$ cat src/rtl/seven_seg_pkg.sv
// seven_seg_pkg: shared definitions for the seven-segment scanner.
//   ST_BLANK / ST_SHOW : scan FSM state encoding
//   SEG_BLANK          : all cathodes off (active-low)
//   AN_OFF             : all anodes off (active-low)
//   HEX_SEG            : 16-entry active-low {g,f,e,d,c,b,a} hex font
package seven_seg_pkg;

    localparam logic [0:0] ST_BLANK = 1'b0;
    localparam logic [0:0] ST_SHOW  = 1'b1;

    localparam logic [6:0] SEG_BLANK = 7'h7F;
    localparam logic [7:0] AN_OFF    = 8'hFF;

    // Entry 15 first so HEX_SEG[v] selects the glyph for value v.
    localparam logic [15:0][6:0] HEX_SEG = {
        7'h0E, 7'h06, 7'h21, 7'h46,   // F E d C
        7'h03, 7'h08, 7'h10, 7'h00,   // b A 9 8
        7'h78, 7'h02, 7'h12, 7'h19,   // 7 6 5 4
        7'h30, 7'h24, 7'h79, 7'h40    // 3 2 1 0
    };

endpackage

$ cat src/rtl/hex_to_7seg.sv
// hex_to_7seg: combinational hex-digit to active-low segment decoder.
//   hex   : 4-bit value
//   seg_n : active-low cathodes {g,f,e,d,c,b,a}
module hex_to_7seg
    import seven_seg_pkg::*;
(
    input  logic [3:0] hex,
    output logic [6:0] seg_n
);

    assign seg_n = HEX_SEG[hex];

endmodule

$ cat src/rtl/seven_seg_scan.sv
// seven_seg_scan: time-multiplexed driver for a 4-digit common-anode display.
// Each digit slot is BLANK_CYCLES of all-off guard followed by SHOW_CYCLES lit.
// The input word is captured once per frame so a frame never mixes old and
// new data.
//   HCLK, HRESET : clock, asynchronous active-high reset
//   D_7SEG       : four hex nibbles, nibble k drives digit k
//   EN_7SEG      : [3:0] digit enables, [7:4] decimal points
//   SEG_n, DP_n  : active-low cathodes / decimal point
//   AN_n         : active-low anodes, [7:4] tied off
//   FRAME_START  : one-cycle pulse on the edge a new frame is captured
module seven_seg_scan
    import seven_seg_pkg::*;
#(
    parameter int SHOW_CYCLES  = 100000,
    parameter int BLANK_CYCLES = 1000
) (
    input  logic        HCLK,
    input  logic        HRESET,
    input  logic [15:0] D_7SEG,
    input  logic [7:0]  EN_7SEG,
    output logic [6:0]  SEG_n,
    output logic        DP_n,
    output logic [7:0]  AN_n,
    output logic        FRAME_START
);

    localparam int MAX_CYC = (SHOW_CYCLES > BLANK_CYCLES) ? SHOW_CYCLES : BLANK_CYCLES;
    localparam int CNT_W   = $clog2(MAX_CYC + 1);
    localparam logic [CNT_W-1:0] SHOW_LAST  = CNT_W'(SHOW_CYCLES - 1);
    localparam logic [CNT_W-1:0] BLANK_LAST = CNT_W'(BLANK_CYCLES - 1);

    logic [0:0]       state, state_nxt;
    logic [CNT_W-1:0] cnt, cnt_nxt;
    logic [1:0]       idx, idx_nxt;
    logic [15:0]      sh_d, sh_d_nxt;
    logic [7:0]       sh_en, sh_en_nxt;
    logic             capture;
    logic             lit;
    logic [3:0]       nib;
    logic [6:0]       dec_seg;

    always_comb begin
        state_nxt = state;
        cnt_nxt   = cnt + 1'b1;
        idx_nxt   = idx;
        capture   = 1'b0;
        case (state)
            ST_BLANK: begin
                if (cnt == BLANK_LAST) begin
                    state_nxt = ST_SHOW;
                    cnt_nxt   = '0;
                    capture   = (idx == 2'd0);
                end
            end
            default: begin
                if (cnt == SHOW_LAST) begin
                    state_nxt = ST_BLANK;
                    cnt_nxt   = '0;
                    idx_nxt   = idx + 2'd1;
                end
            end
        endcase
    end

    // Outputs are computed from next-state values so they change on the
    // same edge as the FSM; on a capture edge that means the live inputs
    // feed the decoder directly, bypassing the shadow registers.
    assign sh_d_nxt  = capture ? D_7SEG  : sh_d;
    assign sh_en_nxt = capture ? EN_7SEG : sh_en;
    assign nib       = sh_d_nxt[{idx_nxt, 2'b00} +: 4];
    assign lit       = (state_nxt == ST_SHOW) && sh_en_nxt[{1'b0, idx_nxt}];

    hex_to_7seg u_dec (
        .hex   (nib),
        .seg_n (dec_seg)
    );

    always_ff @(posedge HCLK or posedge HRESET) begin
        if (HRESET) begin
            state       <= ST_BLANK;
            cnt         <= '0;
            idx         <= '0;
            sh_d        <= '0;
            sh_en       <= '0;
            AN_n        <= AN_OFF;
            SEG_n       <= SEG_BLANK;
            DP_n        <= 1'b1;
            FRAME_START <= 1'b0;
        end else begin
            state       <= state_nxt;
            cnt         <= cnt_nxt;
            idx         <= idx_nxt;
            sh_d        <= sh_d_nxt;
            sh_en       <= sh_en_nxt;
            AN_n        <= lit ? {4'hF, ~(4'b0001 << idx_nxt)} : AN_OFF;
            SEG_n       <= lit ? dec_seg : SEG_BLANK;
            DP_n        <= lit ? ~sh_en_nxt[{1'b1, idx_nxt}] : 1'b1;
            FRAME_START <= capture;
        end
    end

endmodule

$ cat config.mk
export PLATFORM = asap7
export DESIGN_NAME = seven_seg_scan
export DESIGN_NICKNAME = d
export VERILOG_FILES = /design/src/rtl/seven_seg_pkg.sv /design/src/rtl/hex_to_7seg.sv /design/src/rtl/seven_seg_scan.sv
export SDC_FILE = /design/constraint.sdc
export NUM_CORES = 1
export LEC_CHECK = 0
export BUFFER_PORTS_ARGS = -buffer_cell BUFx2_ASAP7_75t_R
export CORE_UTILIZATION = 45
export CORNER = BC
export CTS_CLUSTER_SIZE = 30
export DETAILED_ROUTE_END_ITERATION = 10
export GPL_ROUTABILITY_DRIVEN = 0
export PLACE_DENSITY = 0.66
export SLEW_MARGIN = 20
export SYNTH_ARGS = -nofsm -noshare
export SYNTH_HDL_FRONTEND = slang
export SYNTH_HIERARCHICAL = 1
export SYNTH_MINIMUM_KEEP_SIZE = 0
export SYNTH_SLANG_ARGS = --single-unit
export TNS_END_PERCENT = 50
$ cat constraint.sdc
# times in ps, capacitances in fF
create_clock -name HCLK -period 800 [get_ports HCLK]
set_clock_uncertainty 15 [all_clocks]
set_input_delay 40 -clock HCLK [delete_from_list [all_inputs] [get_ports HCLK]]
set_output_delay 40 -clock HCLK [all_outputs]
set_load 10 [all_outputs]
[After elaboration in Yosys (flattened, before gate mapping)]
Memory sizes are Yosys's and may differ from the RTL's.
Index checks and enable logic that the tools add are counted.
Storage, ports and cells
  word-level logic and storage cells: 43
  latch bits: 0
  RAM bits: 0
  bits of input ports: 26
  memories kept: 1
  bits in registers: 58
  ROM bits: 112
Cells by class
  shifts and indexed selects: 2
  equality and inequality tests: 2
  $mul: 0
  reductions and logical operators: 2
  magnitude comparators: 3
  muxes and demuxes: 20
  $add $sub $neg: 2
  bitwise logic cells: 2
  div/mod/pow operators: 0
Memory list
  (name not given): words 16, width 7, rd ports 1, clocked after memory_dff 0, wr ports 0, line hex_to_7seg.sv:11  | assign seg_n = HEX_SEG[hex];
Operators with widths (count)
  $mux W17: 3
  $add A17 B1 Y17 const B: 1
  $eq A17 B10 Y1 const B: 1
  $eq A17 B17 Y1 const B: 1
  $mux W16: 1
  $shiftx A16 B5 Y4: 1
  $mux W7: 2
  $mux W1: 8
  $mux W8: 1
  $lt A4 B5 Y1 const B: 1
  $bmux W1 S2: 2
  $lt A2 B4 Y1 const B: 1
  $lt A3 B4 Y1 const B: 1
  $mux W2: 2
  $mux W4: 1
  $not A4 Y4: 1
  $shl A1 B2 Y4 const A: 1
  $add A2 B1 Y2 const B: 1
  $logic_not A2 Y1: 1
  $logic_and A1 B1 Y1: 1
  $not A1 Y1: 1

[Longest topological paths before layout]
  word-level depth: 8
  depth in mapped cells: 16
  depth with buffers taken out: 13

[Cells and area by module]
The synthesis kept the hierarchy.
By module, submodules not included
  seven_seg_scan: area each 41.043 um^2, cells each 267, times used 1
  hex_to_7seg: area each 3.164 um^2, cells each 32, times used 1

[Worst setup path after synthesis]
Ideal clock, no wire load.
  path type: reg2reg
  start point: reg cnt[0]
  end point: reg SEG_n[6]
  path buffers: 2
  cell stages (with the launch flop): 15
  data arrival time: 345.5 ps
  data required time: 770.4 ps
  setup slack: 424.9 ps
  cell sequence: DFFASRHQNx1 -> OR5x1 -> BUFx3 -> OR4x1 -> NOR3x1 -> XNOR2x2 -> BUFx2 -> AO21x1 -> OA211x2 -> AO21x1 -> INVx2 -> AND2x2 -> AND3x1 -> AO21x1 -> OR2x2
Between the ends
  word-level cells in the longest chain between the ends: 8
  elaborated cells between the ends (all ways): 18
  those cells by class: eq/ne: 2; shift: 1; mux: 13; reduce/logical: 1; memory: 1
RTL lines
  start: declaration: line seven_seg_scan.sv:33  | logic [CNT_W-1:0] cnt, cnt_nxt;
  start signal: assignment: line seven_seg_scan.sv:91  | cnt <= cnt_nxt;
  $eq A17 B10 Y1: line seven_seg_scan.sv:49  | if (cnt == BLANK_LAST) begin
  $mux W1: line seven_seg_scan.sv:49
  $mux W1: line seven_seg_scan.sv:47  | case (state)
  $mux W16: line seven_seg_scan.sv:68  | assign sh_d_nxt = capture ? D_7SEG : sh_d;
  $shiftx A16 B5 Y4 *: line seven_seg_scan.sv:70  | assign nib = sh_d_nxt[{idx_nxt, 2'b00} +: 4];
  via nib[3]: line seven_seg_scan.sv:39  | logic [3:0] nib;
  $mem_v2 Z16 W7 *
  $mux W7 (implied by the code) *: line hex_to_7seg.sv:11
  via dec_seg[6]: line seven_seg_scan.sv:40  | logic [6:0] dec_seg;
  $mux W7 *: line seven_seg_scan.sv:96  | SEG_n <= lit ? dec_seg : SEG_BLANK;
  end signal: assignment: line seven_seg_scan.sv:96
  end: declaration: line seven_seg_scan.sv:21  | output logic [6:0] SEG_n,
Mark *: on every way through the listed nets, which the timed path passes. The rest lies on a longest branch. The select of a mux whose other input is x is not followed.

[Worst setup path in the final report]
Same ends and word-level chain as after synthesis.

==> results.md <==
* H-tree depth at 3
* Largest net degree at the start of global routing at 58
* Result of the run: complete, no violations
* Layout cell share with drive strength beyond 1 at 0.359
* Final Max Slew Viols at 0
* Vias in the first global route at 2867
* Final critical-path share of the clock period at 0.586
* Gate Count Post-Synth at ~300
* Number of cells after detailed placement at 456
* Drt drc at 0
* Synth warnings at 33
* Clk Latency, worst-skew pair at about 44 ps
* Fmax at 2130 MHz
* Initial Util at 0.460
* Max Buffers Root-to-Sink at 2
* Diode count at 0
* Final ANT Viol Nets at 0
* Worst path top cell family by delay: simple AND/OR/NAND/NOR gates
* Gr usage total at 0.0703
* Routed WL at about 760 µm
* Crit path cell chain: OR3x1 -> OR4x1 -> OR4x1 -> OR2x2 -> AO21x1 -> OA211x2 -> AO21x1 -> INVx1 -> AND3x1 -> AO21x1 -> AO21x1 -> OR2x2
* Initial DRC count at 89
* Die area at 142 µm²
* Row count at 36
* Post-CTS setup buffers at 0
* IO Pins at 43
* Sequential share of the synthesized area at 0.489
* Placed cell area at slightly above 50 µm²
* Maximum VDD drop at roughly 1300 µV
* IO Port Bufs at 38
* Power Density at about 3000 mW/mm²
* Tmin final at approximately 470 ps
* Commonest non-fill, non-tap cells in the layout: BUFx2 (67), TIEHIx1 (61), DFFASRHQNx1 (57)
* Buffers & Inverters on Critical Path at 1
* Data arrival time of the worst path at 485 ps
* Final HPWL DP at between 500 and 600 µm
* Hold Vio Cnt, Final at 0
* First-pass GRT wire length at ~1.3 mm
* Setup CP Type: reg2reg
* CTS root buf: BUFx2
* Hold depth at 3
* Initial DRT Pass Iterations at 3
* CTS tree: built
* Crit-path slowest cell: OR4x1
* Most used cell along the critical path: AO21x1
* Core area at around 96 µm²
* Setup violations, final at 0
* Leakage power at between 0.02 and 0.03 µW
* Wirelength per Cell at 1.56 µm
* Die width at roughly 12 µm
* GRT overflow at 0
* Critical path peak fanout at 40
* Synthesis-to-layout area growth at 21.2%
* Worst hold path type: in2reg
* Mapped Area at 44.2 µm²
* Worst-margin pin slew at ~240 ps
* Max-Cap Viols at 0
* Capturing element type of the critical path: flop
* Max incr delay on CP at approximately 110 ps
* Number of buffers created by CTS at 9
* NumNets Final at approximately 440
* Data required, critical path at ~800 ps
* Vias post-DR at between 3000 and 4000
* CTS clock-pin slew for the worst setup and hold paths at 21 ps
* Slew margin rel. at 0.251
* CTS sink count at 57
* TNS Setup at 0 ps
* Setup crit start kind: flop
* Seq cells post-synth at 57
* Final instance area at roughly 54 µm²
* RSZ-0062 raised after global routing: no
* Most common cell after layout, fill and taps aside: BUFx2
* Number of cells on the critical path at 12
* Die height at 11.9 µm
* Non-Filler Instances at between 400 and 500
* Cell variety after synth at 33
* Mean Syn Cell Area at around 0.15 µm²
* Worst-case reg-to-reg path depth at 12
* Routed vias/inst at just over 6
==> path summary, 6_finish.rpt <==
path,startpoint,to,slack [ps]
max in group asynchronous,HRESET,DP_n$_DFF_PP1_,687
worst min register to register,sh_en[2]$_DFF_PP0_,sh_en[2]$_DFF_PP0_,24
min in group asynchronous,HRESET,FRAME_START$_DFF_PP0_,18
worst max-delay path,cnt[0]$_DFF_PP0_,SEG_n[6]$_DFF_PP1_,331
worst min-delay path,EN_7SEG[1],sh_en[1]$_DFF_PP0_,3
worst max register to register,cnt[0]$_DFF_PP0_,SEG_n[6]$_DFF_PP1_,331
==> kinds of logic after synthesis <==
group,synth area share
AO/OA/AOI/OAI,0.162
XOR/XNOR,0.0399
adder cells (fa/ha/maj),0.00297
buffers and inverters,0.0584
flip-flops,0.489
other,0.000989
AND/OR/NAND/NOR,0.247
==> cells in the mapped netlist <==
cell,number,area share
AOI211x1,2,0.0079
XOR2x2,8,0.029
AND3x1,15,0.030
OR4x1,8,0.018
AO32x1,1,0.0026
BUFx3,3,0.0059
BUFx6f,1,0.0033
OA21x2,15,0.035
AO221x1,1,0.0033
AND2x4,1,0.0033
OR3x2,3,0.0069
OR3x1,8,0.016
OR2x2,15,0.030
NOR3x1,5,0.018
OAI21x1,7,0.018
AND2x2,15,0.030
AO21x1,24,0.047
INVx6,1,0.0026
XNOR2x2,3,0.011
AO21x2,2,0.0046
NAND2x1,26,0.051
MAJx2,1,0.0030
OR5x1,6,0.016
INVx2,1,0.0013
TIEHIx1,1,0.00099
AOI21x1,2,0.0053
BUFx2,10,0.016
DFFASRHQNx1,57,0.49
NOR2x1,13,0.026
INVx1,29,0.029
AND4x1,1,0.0023
OA211x2,12,0.032
AO22x1,2,0.0059
==> worst min-delay path, stage by stage <==
cell,delay [ps]
BUFx2,10
BUFx2,12
AO21x1,14
==> area by class of cell <==
cell class	instances	area (µm²)
clock buffer	15	1.56
clock inverter	1	0.0729
fill	534	42.5
inverter	31	1.44
multi-input combinational	196	20.0
sequential	57	21.6
tap	72	2.10
tie	61	2.67
timing repair buffer	57	4.17
==> power breakdown <==
| group | internal (µW) | switching (µW) |
|---|---|---|
| Clock | 43.7 | 38.3 |
| Sequential | 67.6 | 0 |
| Combinational | 3.72 | 7.41 |
==> timing repair <==
item / in CTS / in global routing
setup endpoints to repair: 0 / 0
gates resized for setup: 0 / 0
hold endpoints to repair: 16 / 2
hold buffers: 16 / 2
==> registers in the layout (all words and copies together) (netlist names) <==
| name | cells |
|---|---|
| sh_en | 8 |
| AN_n | 4 |
| sh_d | 16 |
| cnt | 17 |
| SEG_n | 7 |
| idx | 2 |
| state | 1 |
| FRAME_START | 1 |
| DP_n | 1 |
==> per-stage QoR <==
step | hold slack [ps] | setup slack [ps] | utilization | total power (µW)
after global placement | 23.5 | 343 | 0.527 | 79.0
final | 3.24 | 331 | 0.558 | 161
after floorplan | 22.0 | 425 | - | 76.1
after detailed placement | 23.9 | 338 | 0.527 | 79.0
after global routing | 1.03 | 320 | 0.558 | 166
after CTS | 1.70 | 334 | 0.556 | 161
==> layer usage <==
metal / vias up / wire length, µm / global-route usage
M4: 26 / 70 / 0.0321
M6: 0 / 0 / 0
M5: 0 / 22 / 0.0246
M7: - / 0 / 0
M3: 138 / 361 / 0.131
M1: 1177 / - / -
M2: 1678 / 307 / 0.159
No activity file was read; power rests on OpenSTA's default activity.
